$ cat config.mk
export PLATFORM = asap7
export DESIGN_NAME = multi38_2_seq_flat
export DESIGN_NICKNAME = d
export VERILOG_FILES = /design/src/rtl/multi38_2_seq_if.sv /design/src/rtl/multi38_2_seq.sv /design/src/flat_wrapper.sv
export SDC_FILE = /design/constraint.sdc
export NUM_CORES = 1
export LEC_CHECK = 0
export BUFFER_PORTS_ARGS = -buffer_cell BUFx3_ASAP7_75t_R
export CORE_MARGIN = 1.2
export CORE_UTILIZATION = 57
export CORNER = BC
export CTS_CLUSTER_DIAMETER = 15
export DETAILED_ROUTE_END_ITERATION = 6
export PLACE_DENSITY = 0.94
export RECOVER_POWER = 100
export SKIP_CTS_REPAIR_TIMING = 1
export SYNTH_ARGS = -nofsm -noshare
export SYNTH_HDL_FRONTEND = slang
export SYNTH_SLANG_ARGS = --single-unit
$ cat constraint.sdc
# times in ps, capacitances in fF
create_clock -name clk -period 480 [get_ports clk]
set_input_delay 24 -clock clk [delete_from_list [all_inputs] [get_ports clk]]
set_output_delay 24 -clock clk [all_outputs]
set_load 2 [all_outputs]
$ cat src/rtl/multi38_2_seq_if.sv
// Valid/ready bus between the part-1 CSA tree, the carry-propagate stage and the
// downstream consumer: carry-save pair in, resolved product out.
interface multi38_2_seq_if #(
    parameter int W = 38
);
    logic         in_valid;
    logic         in_ready;
    logic [W-1:0] cs_c;
    logic [W-1:0] cs_s;
    logic         out_valid;
    logic         out_ready;
    logic [W-1:0] prod;

    // Upstream/downstream environment drives pairs and accepts products
    modport master (
        output in_valid, cs_c, cs_s, out_ready,
        input  in_ready, out_valid, prod
    );

    // The carry-propagate stage itself
    modport slave (
        input  in_valid, cs_c, cs_s, out_ready,
        output in_ready, out_valid, prod
    );
endinterface

$ cat src/rtl/multi38_2_seq.sv
// Second half of the 31x8 signed multiplier: resolves the carry-save pair with an
// SLICE-bit-per-cycle carry-propagate adder. Optional accumulator: MULTI38_ACC_EN.
module multi38_2_seq #(
    parameter int W     = 38,
    parameter int SLICE = 8
`ifdef MULTI38_ACC_EN
    ,
    parameter int ACC_W = 46
`endif
) (
    input  logic           clk,
    input  logic           rst,
    multi38_2_seq_if.slave bus
`ifdef MULTI38_ACC_EN
    ,
    input  logic             acc_clr,
    output logic [ACC_W-1:0] acc
`endif
);

    localparam int NSL   = (W + SLICE - 1) / SLICE;
    localparam int IDX_W = (NSL > 1) ? $clog2(NSL) : 1;
    localparam logic [IDX_W-1:0] LAST_IDX = IDX_W'(NSL - 1);

    localparam logic [1:0] S_IDLE = 2'd0;
    localparam logic [1:0] S_ADD  = 2'd1;
    localparam logic [1:0] S_DONE = 2'd2;

    logic [1:0]       r_state;
    logic [W-1:0]     r_a;
    logic [W-1:0]     r_b;
    logic [W-1:0]     r_prod;
    logic [IDX_W-1:0] r_idx;
    logic             r_carry;

    logic             w_in_ready;
    logic             w_out_valid;
    logic             w_accept;
    logic [SLICE-1:0] w_a_sl;
    logic [SLICE-1:0] w_b_sl;
    logic [SLICE:0]   w_sum;
    logic [W-1:0]     w_ins;
    logic [W-1:0]     w_mask;

    // DONE frees the input side in the same cycle the product is taken
    assign w_out_valid = (r_state == S_DONE);
    assign w_in_ready  = (r_state == S_IDLE) || (w_out_valid && bus.out_ready);
    assign w_accept    = bus.in_valid && w_in_ready;

    assign bus.in_ready  = w_in_ready;
    assign bus.out_valid = w_out_valid;
    assign bus.prod      = r_prod;

    // Slice k of both operands plus the running carry; the top slice's upper
    // bits are zero after the shift and its result bits beyond W fall off.
    assign w_a_sl = SLICE'(r_a >> (r_idx * SLICE));
    assign w_b_sl = SLICE'(r_b >> (r_idx * SLICE));
    assign w_sum  = {1'b0, w_a_sl} + {1'b0, w_b_sl} + {{SLICE{1'b0}}, r_carry};
    assign w_ins  = W'(w_sum[SLICE-1:0]) << (r_idx * SLICE);
    assign w_mask = W'({SLICE{1'b1}}) << (r_idx * SLICE);

    // NOTE: sequential state uses non-blocking assignments only, so every
    // register samples pre-edge values regardless of statement order.
    always_ff @(posedge clk) begin
        if (rst) begin
            r_state <= S_IDLE;
            r_a     <= '0;
            r_b     <= '0;
            r_prod  <= '0;
            r_idx   <= '0;
            r_carry <= 1'b0;
        end else begin
            case (r_state)
                S_IDLE, S_DONE: begin
                    if (w_accept) begin
                        // cs_c[W-1] is shifted out: part 1 already folded the sign
                        r_a     <= {bus.cs_c[W-2:0], 1'b0};
                        r_b     <= bus.cs_s;
                        r_idx   <= '0;
                        r_carry <= 1'b0;
                        r_state <= S_ADD;
                    end else if (w_out_valid && bus.out_ready) begin
                        r_state <= S_IDLE;
                    end
                end
                S_ADD: begin
                    r_prod  <= (r_prod & ~w_mask) | w_ins;
                    r_carry <= w_sum[SLICE];
                    if (r_idx == LAST_IDX) begin
                        r_idx   <= '0;
                        r_state <= S_DONE;
                    end else begin
                        r_idx <= r_idx + IDX_W'(1);
                    end
                end
                default: r_state <= S_IDLE;
            endcase
        end
    end

`ifdef MULTI38_ACC_EN
    logic [ACC_W-1:0] w_prod_sx;
    logic [ACC_W-1:0] w_acc_base;

    assign w_prod_sx  = {{(ACC_W - W){r_prod[W-1]}}, r_prod};
    assign w_acc_base = acc_clr ? '0 : acc;

    // Clear takes effect before a coincident product is added in
    always_ff @(posedge clk) begin
        if (rst) begin
            acc <= '0;
        end else if (w_out_valid && bus.out_ready) begin
            acc <= w_acc_base + w_prod_sx;
        end else if (acc_clr) begin
            acc <= '0;
        end
    end
`endif

endmodule

$ cat src/flat_wrapper.sv
// flat-port wrapper written by rule: the top's interface ports become plain ports
module multi38_2_seq_flat 
#(
    parameter int W     = 38,
    parameter int SLICE = 8

)
  (clk, rst, bus_in_valid, bus_cs_c, bus_cs_s, bus_out_ready, bus_in_ready, bus_out_valid, bus_prod);
  multi38_2_seq_if #(.W(W)) bus_i ();
  input  logic clk;
  input  logic rst;
  input wire logic [$bits(bus_i.in_valid)-1:0] bus_in_valid;
  input wire logic [$bits(bus_i.cs_c)-1:0] bus_cs_c;
  input wire logic [$bits(bus_i.cs_s)-1:0] bus_cs_s;
  input wire logic [$bits(bus_i.out_ready)-1:0] bus_out_ready;
  output wire logic [$bits(bus_i.in_ready)-1:0] bus_in_ready;
  output wire logic [$bits(bus_i.out_valid)-1:0] bus_out_valid;
  output wire logic [$bits(bus_i.prod)-1:0] bus_prod;
  assign bus_i.in_valid = bus_in_valid;
  assign bus_i.cs_c = bus_cs_c;
  assign bus_i.cs_s = bus_cs_s;
  assign bus_i.out_ready = bus_out_ready;
  assign bus_in_ready = bus_i.in_ready;
  assign bus_out_valid = bus_i.out_valid;
  assign bus_prod = bus_i.prod;
  multi38_2_seq #(.W(W), .SLICE(SLICE)) u_core (.clk(clk), .rst(rst), .bus(bus_i));
endmodule
Word level (Yosys, flattened, before mapping)
Cells that the tools add are included.
Word-level totals
  bits of input ports: 80
  flip-flop bits (word level): 119
  word-level logic and storage cells: 40
  output and inout port bits: 40
Cells by class
  bitwise operators: 3
  equal/unequal tests: 6
  $add $sub $neg: 3
  reduce and logical (&&, ||, !) cells: 9
  mux-type cells: 9
  shifts and indexed selects: 4
Operator list (number)
  $shr A38 B6 Y8: 2
  $and A38 B38 Y38: 1
  $not A38 Y38: 1
  $or A38 B38 Y38: 1
  $shl A8 B6 Y38: 1
  $shl A8 B6 Y38 const A: 1
  $add A8 B8 Y9: 1
  $add A9 B1 Y9: 1
  $mux W2: 3
  $mux W3: 2
  $pmux W3 S2: 1
  $reduce_and A2 Y1: 3
  $ne A2 B1 Y1 const B: 2
  $pmux W2 S2: 1
  $add A3 B1 Y3 const B: 1
  $eq A3 B3 Y1 const B: 1
  $ne A3 B1 Y1 const B: 1
  $eq A2 B1 Y1 const B: 1
  $eq A2 B2 Y1 const B: 1
  $logic_and A1 B1 Y1: 2
  $logic_not A2 Y1: 1
  $pmux W1 S2: 1
  $reduce_bool A2 Y1: 1
  $reduce_or A2 Y1: 1
  other kinds (2): 2

Depth between registers and ports, before layout
Gate-level depths: netlist of the first run.
  word-level depth: 6
  mapped depth: 18

Worst setup path after synthesis of the first run
OpenSTA, ideal clock, no wires.
  path kind: flip-flop to flip-flop
  start: register u_core.r_idx[1]
  end: register u_core.r_prod[12] (netlist: u_core.bus.prod[12])
  arrival: 346.9 ps
  required time: 464.8 ps
  buffers on the path: 5
  slack: 117.9 ps
  library setup time: 15.2 ps
  cell stages (with the launch flop): 19
  clock period less this slack: 362.1 ps
  path through: DFFHQNx1 BUFx6f BUFx12f BUFx12f BUFx4f BUFx2 NAND2x1 OA211x2 OA21x2 AO21x1 FAx1 INVx1 FAx1 INVx1 MAJx2 OA21x2 AO21x1 XNOR2x2 OA211x2
On the way
  longest elaborated chain between the ends: 5
Ends and longest elaborated chain
  start, declared: RTL line multi38_2_seq.sv:33  | logic [IDX_W-1:0] r_idx;
  start signal, assigned: RTL line multi38_2_seq.sv:93  | r_idx <= r_idx + IDX_W'(1);
  $shr A38 B6 Y8, on equally long branches: RTL line multi38_2_seq.sv:56, multi38_2_seq.sv:57
  $add A8 B8 Y9: RTL line multi38_2_seq.sv:58  | assign w_sum = {1'b0, w_a_sl} + {1'b0, w_b_sl} + {{SLICE{1'b0}}, r_carry};
  $add A9 B1 Y9: RTL line multi38_2_seq.sv:58
  $shl A8 B6 Y38: RTL line multi38_2_seq.sv:59  | assign w_ins = W'(w_sum[SLICE-1:0]) << (r_idx * SLICE);
  $or A38 B38 Y38 *: RTL line multi38_2_seq.sv:87  | r_prod <= (r_prod & ~w_mask) | w_ins;
  end signal, assigned: RTL line multi38_2_seq.sv:87
  end, declared: RTL line multi38_2_seq.sv:32  | logic [W-1:0] r_prod;
Every way passes the cells marked *; elsewhere a longest branch is shown, timed or not.
A chain may end at the register's enable or synchronous reset.

Worst setup path in the final report of the first run
  start: register u_core.r_idx[1]
  end: register u_core.r_prod[30] (netlist: u_core.bus.prod[30])
The elaborated chain is that of the path after synthesis.

==> metrics.yaml, run 1 <==
status:
  status: "complete, but fails checks"
  violations: "capacitance limit, slew limit"
detailed_routing:
  wl_m3_mm: 1.04
  drt-m2-wl_um: 714
  m4WireLength_um: 224
  first_pass_iters: 4
  via_count: 7157
  wl_per_cell_um: 2.05
  ant_nets: 0
  top_layer_used: "M5"
  drc: 0
  drt_iter0_drc: 243
  detail_route.vias_per_cell: 7.17
  routed_wirelength_mm: 2.05
timing:
  fin_tns_setup_ps: 0
  finalSetupViolations: 0
  fin_crit_sh: 0.858
  finClkSkew_ps: 4.11
  fmax_mhz: 2430
  fin_crit_ps: 412
  grt_setup_unrepaired: "no"
  slew_violations: 111
  hold_violations: 0
  tightest_slew_ps: 444
  relSlewSlack: -0.388
clock_network:
  cts_root_buffer: "BUFx4"
  clock_latency_ps: 62
  cts_tree: "done"
  numCtsBuffers: 17
  clkSinkCount: 119
  clk_pin_slew_ps: 11
  clk_path_buf_depth: 2
  htreeDepth: 4
synthesis:
  netlist_area_um2: 88.7
  synthCells: 694
  yosysSeqAreaShare: 0.391
  synth-main-ff-cell: "DFFHQNx1"
  synth_fp_nets: 776
  async_reset_ff_frac: 0
  synth_warnings: 1
  synth_top_area_share: 0.391
  yosys.area.top_type: "DFFHQNx1"
  yosys.cell_types.count: 35
  avgSynthCellArea_um2: 0.128
  ys_ff_latch: 119
  synth_area_leaders: "DFFHQNx1 (39%), OA211x2 (17%), NAND2x1 (8.6%), INVx1 (4.6%), OR2x2 (3.9%)"
setup_path:
  start_kind: "flop"
  worstReg2RegStart: "u_core.r_idx[1]"
  critPathMaxFanout: 32
  crit_path_start: "u_core.r_idx[1]"
  arrival_ps: 463
  required_ps: 531
  worstSetupEndpointType: "flop"
  critical_path_class: "flop to flop"
pwr:
  seqPwrFrac: 0.363
  power.leakage_nw: 74.2
  peakVddDrop_v: 0.00342
  p_per_area_mw_per_mm2: 10500
  clock_power_share: 0.435
  p_total_mw: 1.17
  power_frac_comb: 0.202
  p_int_mw: 0.870
  switching_share: 0.254
  switchingPower_mw: 0.296
floorplanning:
  dieWidth_um: 14.9
  core_um2: 151
  io_pins: 120
  start_util: 0.588
  dieArea_um2: 221
  rows: 45
  chipHeight_um: 14.9
placement:
  io_buffers: 118
  gp_congestion: 0.608
  place_hpwl_mm: 1.30
finish:
  area_growth_pct: 25.6
  final_nets: 977
  n_antenna_cell: 0
  drive_gt1_frac: 0.543
global_route:
  grt_usage: 0.0995
  grt_max_degree: 111
  grt_pass1_vias: 5928
  grt_pass1_wl_mm: 2.89
  grt-ovfl-total: 0
hold_path:
  min_from: "bus_cs_s[22]"
  min-delay-path-class: "input pin to flop"
flow_run:
  maxCapViolations: 1
==> power by group through the flow <==
stage / Sequential, mW / Combinational (mW) / Clock [mW]
floorplan: 0.431 / 0.175 / 0
global placement: 0.433 / 0.205 / 0
detailed placement: 0.433 / 0.209 / 0
CTS: 0.423 / 0.210 / 0.507
global route: 0.424 / 0.244 / 0.520
finish: 0.423 / 0.235 / 0.507
==> registers in the layout (all words and copies together) (netlist names) <==
register and cells:
u_core.r_state 2, u_core.r_idx 3, u_core.r_carry 1, u_core.bus.prod 38, u_core.r_a 37, u_core.r_b 38
==> critical path, cell delays in order, from the launching register on <==
cell	delay, ps
DFFHQNx1	103
NAND2x1	45
NOR2x1	50
AO22x1	35
FAx1	17
INVx1	14
FAx1	17
INVx1	13
MAJx2	21
OA21x2	14
AO211x2	23
NAND2x1	18
AO221x1	25
==> layout by cell type (no fill, tap or decap), types with 2 or more instances in the layout <==
master and instances:
AND2x2 15, AND3x1 7, AND4x1 11, AO211x2 3, AO21x1 27, AO221x1 6
AO22x1 2, AOI21x1 8, BUFx10 16, BUFx12 3, BUFx2 158, BUFx24 3
BUFx3 81, BUFx6f 2, DFFHQNx1 119, FAx1 2, INVx1 93, INVx3 4
MAJx2 5, NAND2x1 86, NOR2x1 18, NOR3x1 5, OA211x2 126, OA21x2 16
OA31x2 5, OAI21x1 5, OR2x2 40, OR3x1 21, XNOR2x2 6, XOR2x2 3
==> synth_stat cells (all sizes together), types with 8 or more instances <==
cell,instances
AND2,15
AND3,8
AND4,11
AO21,27
AOI21,8
BUF,57
DFFHQN,119
INV,93
NAND2,87
NOR2,19
OA21,16
OA211,126
OR2,40
OR3,21
==> cell type report <==
class	instances	area (µm²)
fill	585	39.5
multi-input combinational	425	45.1
clock buffer	26	5.64
sequential	119	34.7
inverter	93	4.07
timing repair buffer	239	18.7
tap	90	2.62
clock inverter	6	0.510
==> worst paths after layout <==
path	end	slack, ps	cells after the start
worst min register to register	u_core.r_b[18]	52	2
worst max register to register	u_core.bus.prod[30]	68	12
worst min-delay path	u_core.r_b[22]	5	4
worst max-delay path	u_core.bus.prod[30]	68	12
==> cells by family after synthesis <==
kind of cell    after synthesis  share of synthesized area
buf+inv                     150                      0.101
flops                       119                      0.391
simple gates                208                      0.213
fa+ha+maj                     7                     0.0120
xor+xnor                      9                     0.0163
compound gates              201                      0.267
==> metal layers <==
| layer | track usage | vias up |
|---|---|---|
| M1 | - | 2758 |
| M2 | 0.225 | 3736 |
| M3 | 0.189 | 589 |
| M4 | 0.0363 | 74 |
| M5 | 0.0349 | 0 |
| M6 | 0 | 0 |
| M7 | 0 | - |
==> metrics by stage <==
step           cell area [µm²]  hold slack (ps)  worst slack (ps)  utilization  std cells
6_report                   111             5.29              68.2        0.738        998
4_1_cts                    104            -20.6               108        0.687        883
2_1_floorplan             88.7             31.8               118            -        694
5_1_grt                    111             2.88              56.2        0.738        998
3_5_place_dp              97.5             44.0               107        0.646        851
3_3_place_gp              97.5             43.7               111        0.646        851
(Power assumes the default switching activity.)
==> inputs of run 2 (changes only) <==
--- a/config.mk
+++ b/config.mk
@@ -6,8 +6,10 @@
 export NUM_CORES = 1
 export LEC_CHECK = 0
 export BUFFER_PORTS_ARGS = -buffer_cell BUFx3_ASAP7_75t_R
+export CELL_PAD_IN_SITES_DETAIL_PLACEMENT = 1
+export CELL_PAD_IN_SITES_GLOBAL_PLACEMENT = 1
 export CORE_MARGIN = 1.2
-export CORE_UTILIZATION = 57
+export CORE_UTILIZATION = 45
 export CORNER = BC
 export CTS_CLUSTER_DIAMETER = 15
 export DETAILED_ROUTE_END_ITERATION = 6
==> run 2 against run 1 <==
Effect of this change: the flow still finishes with violations (capacitance limit, slew limit); critical path depth is 1 higher; combinational power rose by 3%; final cell count grew 1.1%; global-route usage down 0.82 points; die area grew 22%; largest cell class unchanged.
==> metrics.yaml, run 2 (synthesized netlist as in run 1, its figures left out) <==
detailed_routing:
  wl_per_cell_um: 2.40  # was 2.05 µm
  drt_iter0_drc: 156  # was 243
  ant_nets: 0  # unchanged
  first_pass_iters: 4  # unchanged
  via_count: 7009  # was 7157
  routed_wirelength_mm: 2.42  # was 2.05 mm
  drc: 0  # unchanged
  detail_route.vias_per_cell: 6.95  # was 7.17
global_route:
  grt-ovfl-total: 0  # unchanged
  grt_pass1_vias: 6231  # was 5928
  grt_usage: 0.0913  # was 0.0995
  grt_pass1_wl_mm: 3.12  # was 2.89 mm
  grt_max_degree: 115  # was 111
timing:
  finClkSkew_ps: 4.95  # was 4.11 ps
  fin_tns_setup_ps: 0  # unchanged
  grt_setup_unrepaired: "no"  # unchanged
  finalSetupViolations: 0  # unchanged
  slew_violations: 115  # was 111
  fmax_mhz: 2630  # was 2430 MHz
  fin_crit_ps: 380  # was 412 ps
  tightest_slew_ps: 411  # was 444 ps
  hold_violations: 0  # unchanged
  relSlewSlack: -0.286  # was -0.388
  fin_crit_sh: 0.791  # was 0.858
status:
  violations: "capacitance limit, slew limit"  # unchanged
  status: "complete, but fails checks"  # unchanged
pwr:
  p_per_area_mw_per_mm2: 10600  # was 10500 mW/mm²
  p_total_mw: 1.18  # was 1.17 mW
  peakVddDrop_v: 0.00341  # was 0.00342 V
  power.leakage_nw: 74.0  # was 74.2 nW
finish:
  multi_input_area_um2: 45.1  # unchanged
  final_cell_mix: "BUFx2 (157), OA211x2 (126), DFFHQNx1 (118)"  # was BUFx2 (158), OA211x2 (126), DFFHQNx1 (119)
  area_growth_pct: 26.1  # was 25.6%
  layout_commonest_cell: "BUFx2"  # unchanged
  fill_cells: 1434  # was 585
  instances_no_fill: 1009  # was 998
  drive_gt1_frac: 0.545  # was 0.543
  post-route-util: 0.581  # was 0.738
  seqCellArea_um2: 34.7  # about the same
  n_antenna_cell: 0  # unchanged
  final_nets: 976  # was 977
clock_network:
  cts_root_buffer: "BUFx4"  # unchanged
  clkSinkCount: 119  # unchanged
  clk_pin_slew_ps: 14  # was 11 ps
  clk_path_buf_depth: 2  # unchanged
  numCtsBuffers: 17  # unchanged
  clock_latency_ps: 64  # was 62 ps
  cts_tree: "done"  # unchanged
  htreeDepth: 4  # unchanged
floorplanning:
  io_pins: 120  # unchanged
  dieWidth_um: 16.4  # was 14.9 µm
  rows: 51  # was 45
  core_um2: 193  # was 151 µm²
  dieArea_um2: 270  # was 221 µm²
  start_util: 0.460  # was 0.588
  chipHeight_um: 16.4  # was 14.9 µm
flow_run:
  maxCapViolations: 1  # unchanged
setup_path:
  r2r-end: "u_core.bus.prod[30]"  # unchanged
  critical_path_class: "flop to flop"  # unchanged
  worstSetupEndpointType: "flop"  # unchanged
  critPathMaxFanout: 17  # was 32
  worstReg2RegStart: "u_core.r_idx[0]"  # was u_core.r_idx[1]
  start_kind: "flop"  # unchanged
  regToRegSetupSlack_ps: 100  # was 68 ps
  rr_worst_depth: 13  # was 12
  arrival_ps: 432  # was 463 ps
  required_ps: 532  # was 531 ps
placement:
  place_hpwl_mm: 1.42  # was 1.30 mm
  gp_congestion: 0.570  # was 0.608
  io_buffers: 118  # unchanged
  dp_cells: 862  # was 851
hold_path:
  hold_end: "u_core.r_a[13]"  # was u_core.r_b[22]
  min-delay-path-class: "input pin to flop"  # unchanged
  min_from: "bus_cs_c[12]"  # was bus_cs_s[22]
  hold_depth: 4  # unchanged
-- run 2: area by class of cell --
type	instances	area share
Multi-Input combinational cell	425	0.403
Sequential cell	119	0.311
Timing Repair Buffer	238	0.166
Clock buffer	24	0.0481
Inverter	93	0.0365
Tap cell	102	0.0266
Clock inverter	8	0.00900
-- run 2: power breakdown --
part	switching [mW]	total [mW]	internal, mW
registers	0.0169	0.424	0.407
logic	0.113	0.242	0.128
clock network	0.185	0.515	0.330
total	0.315	1.18	0.865
-- run 2: worst max-delay path by stage --
stage | slack [ps] | depth (start not counted) | startpoint | to
after detailed placement | 118 | 13 | u_core.r_idx[0] | u_core.bus.prod[30]
final | 100 | 13 | u_core.r_idx[0] | u_core.bus.prod[30]
after global routing | 88 | 13 | u_core.r_idx[0] | u_core.bus.prod[30]
after floorplan | 118 | 18 | u_core.r_idx[1] | u_core.bus.prod[12]
after CTS | 118 | 13 | u_core.r_idx[0] | u_core.bus.prod[30]
after global placement | 123 | 13 | u_core.r_idx[0] | u_core.bus.prod[30]
-- run 2: critical path, stage by stage, from the launching register on --
cell      delay, ps
DFFHQNx1         51
BUFx2            35
NAND2x1          28
NOR2x1           47
AO21x1           31
FAx1             18
INVx1            15
FAx1             19
INVx1            13
MAJx2            21
OA21x2           14
AO211x2          22
NAND2x1          18
AO221x1          25
-- run 2: through the flow --
| step | setup slack [ps] | hold slack, ps | area [µm²] |
|---|---|---|---|
| after floorplan | 118 | 31.8 | 88.7 |
| after global placement | 123 | 43.5 | 97.7 |
| after detailed placement | 118 | 43.9 | 97.7 |
| after CTS | 118 | -22.9 | 104 |
| after global routing | 88.1 | 1.74 | 112 |
| final | 100 | 3.26 | 112 |
-- run 2: layer usage --
metal / global-route usage / wire, µm / part of all wire
M6: 0 / 0 / 0
M4: 0.0366 / 214 / 0.088
M3: 0.182 / 1280 / 0.53
M2: 0.191 / 843 / 0.35
M5: 0.0366 / 83 / 0.034
M7: 0 / 0 / 0
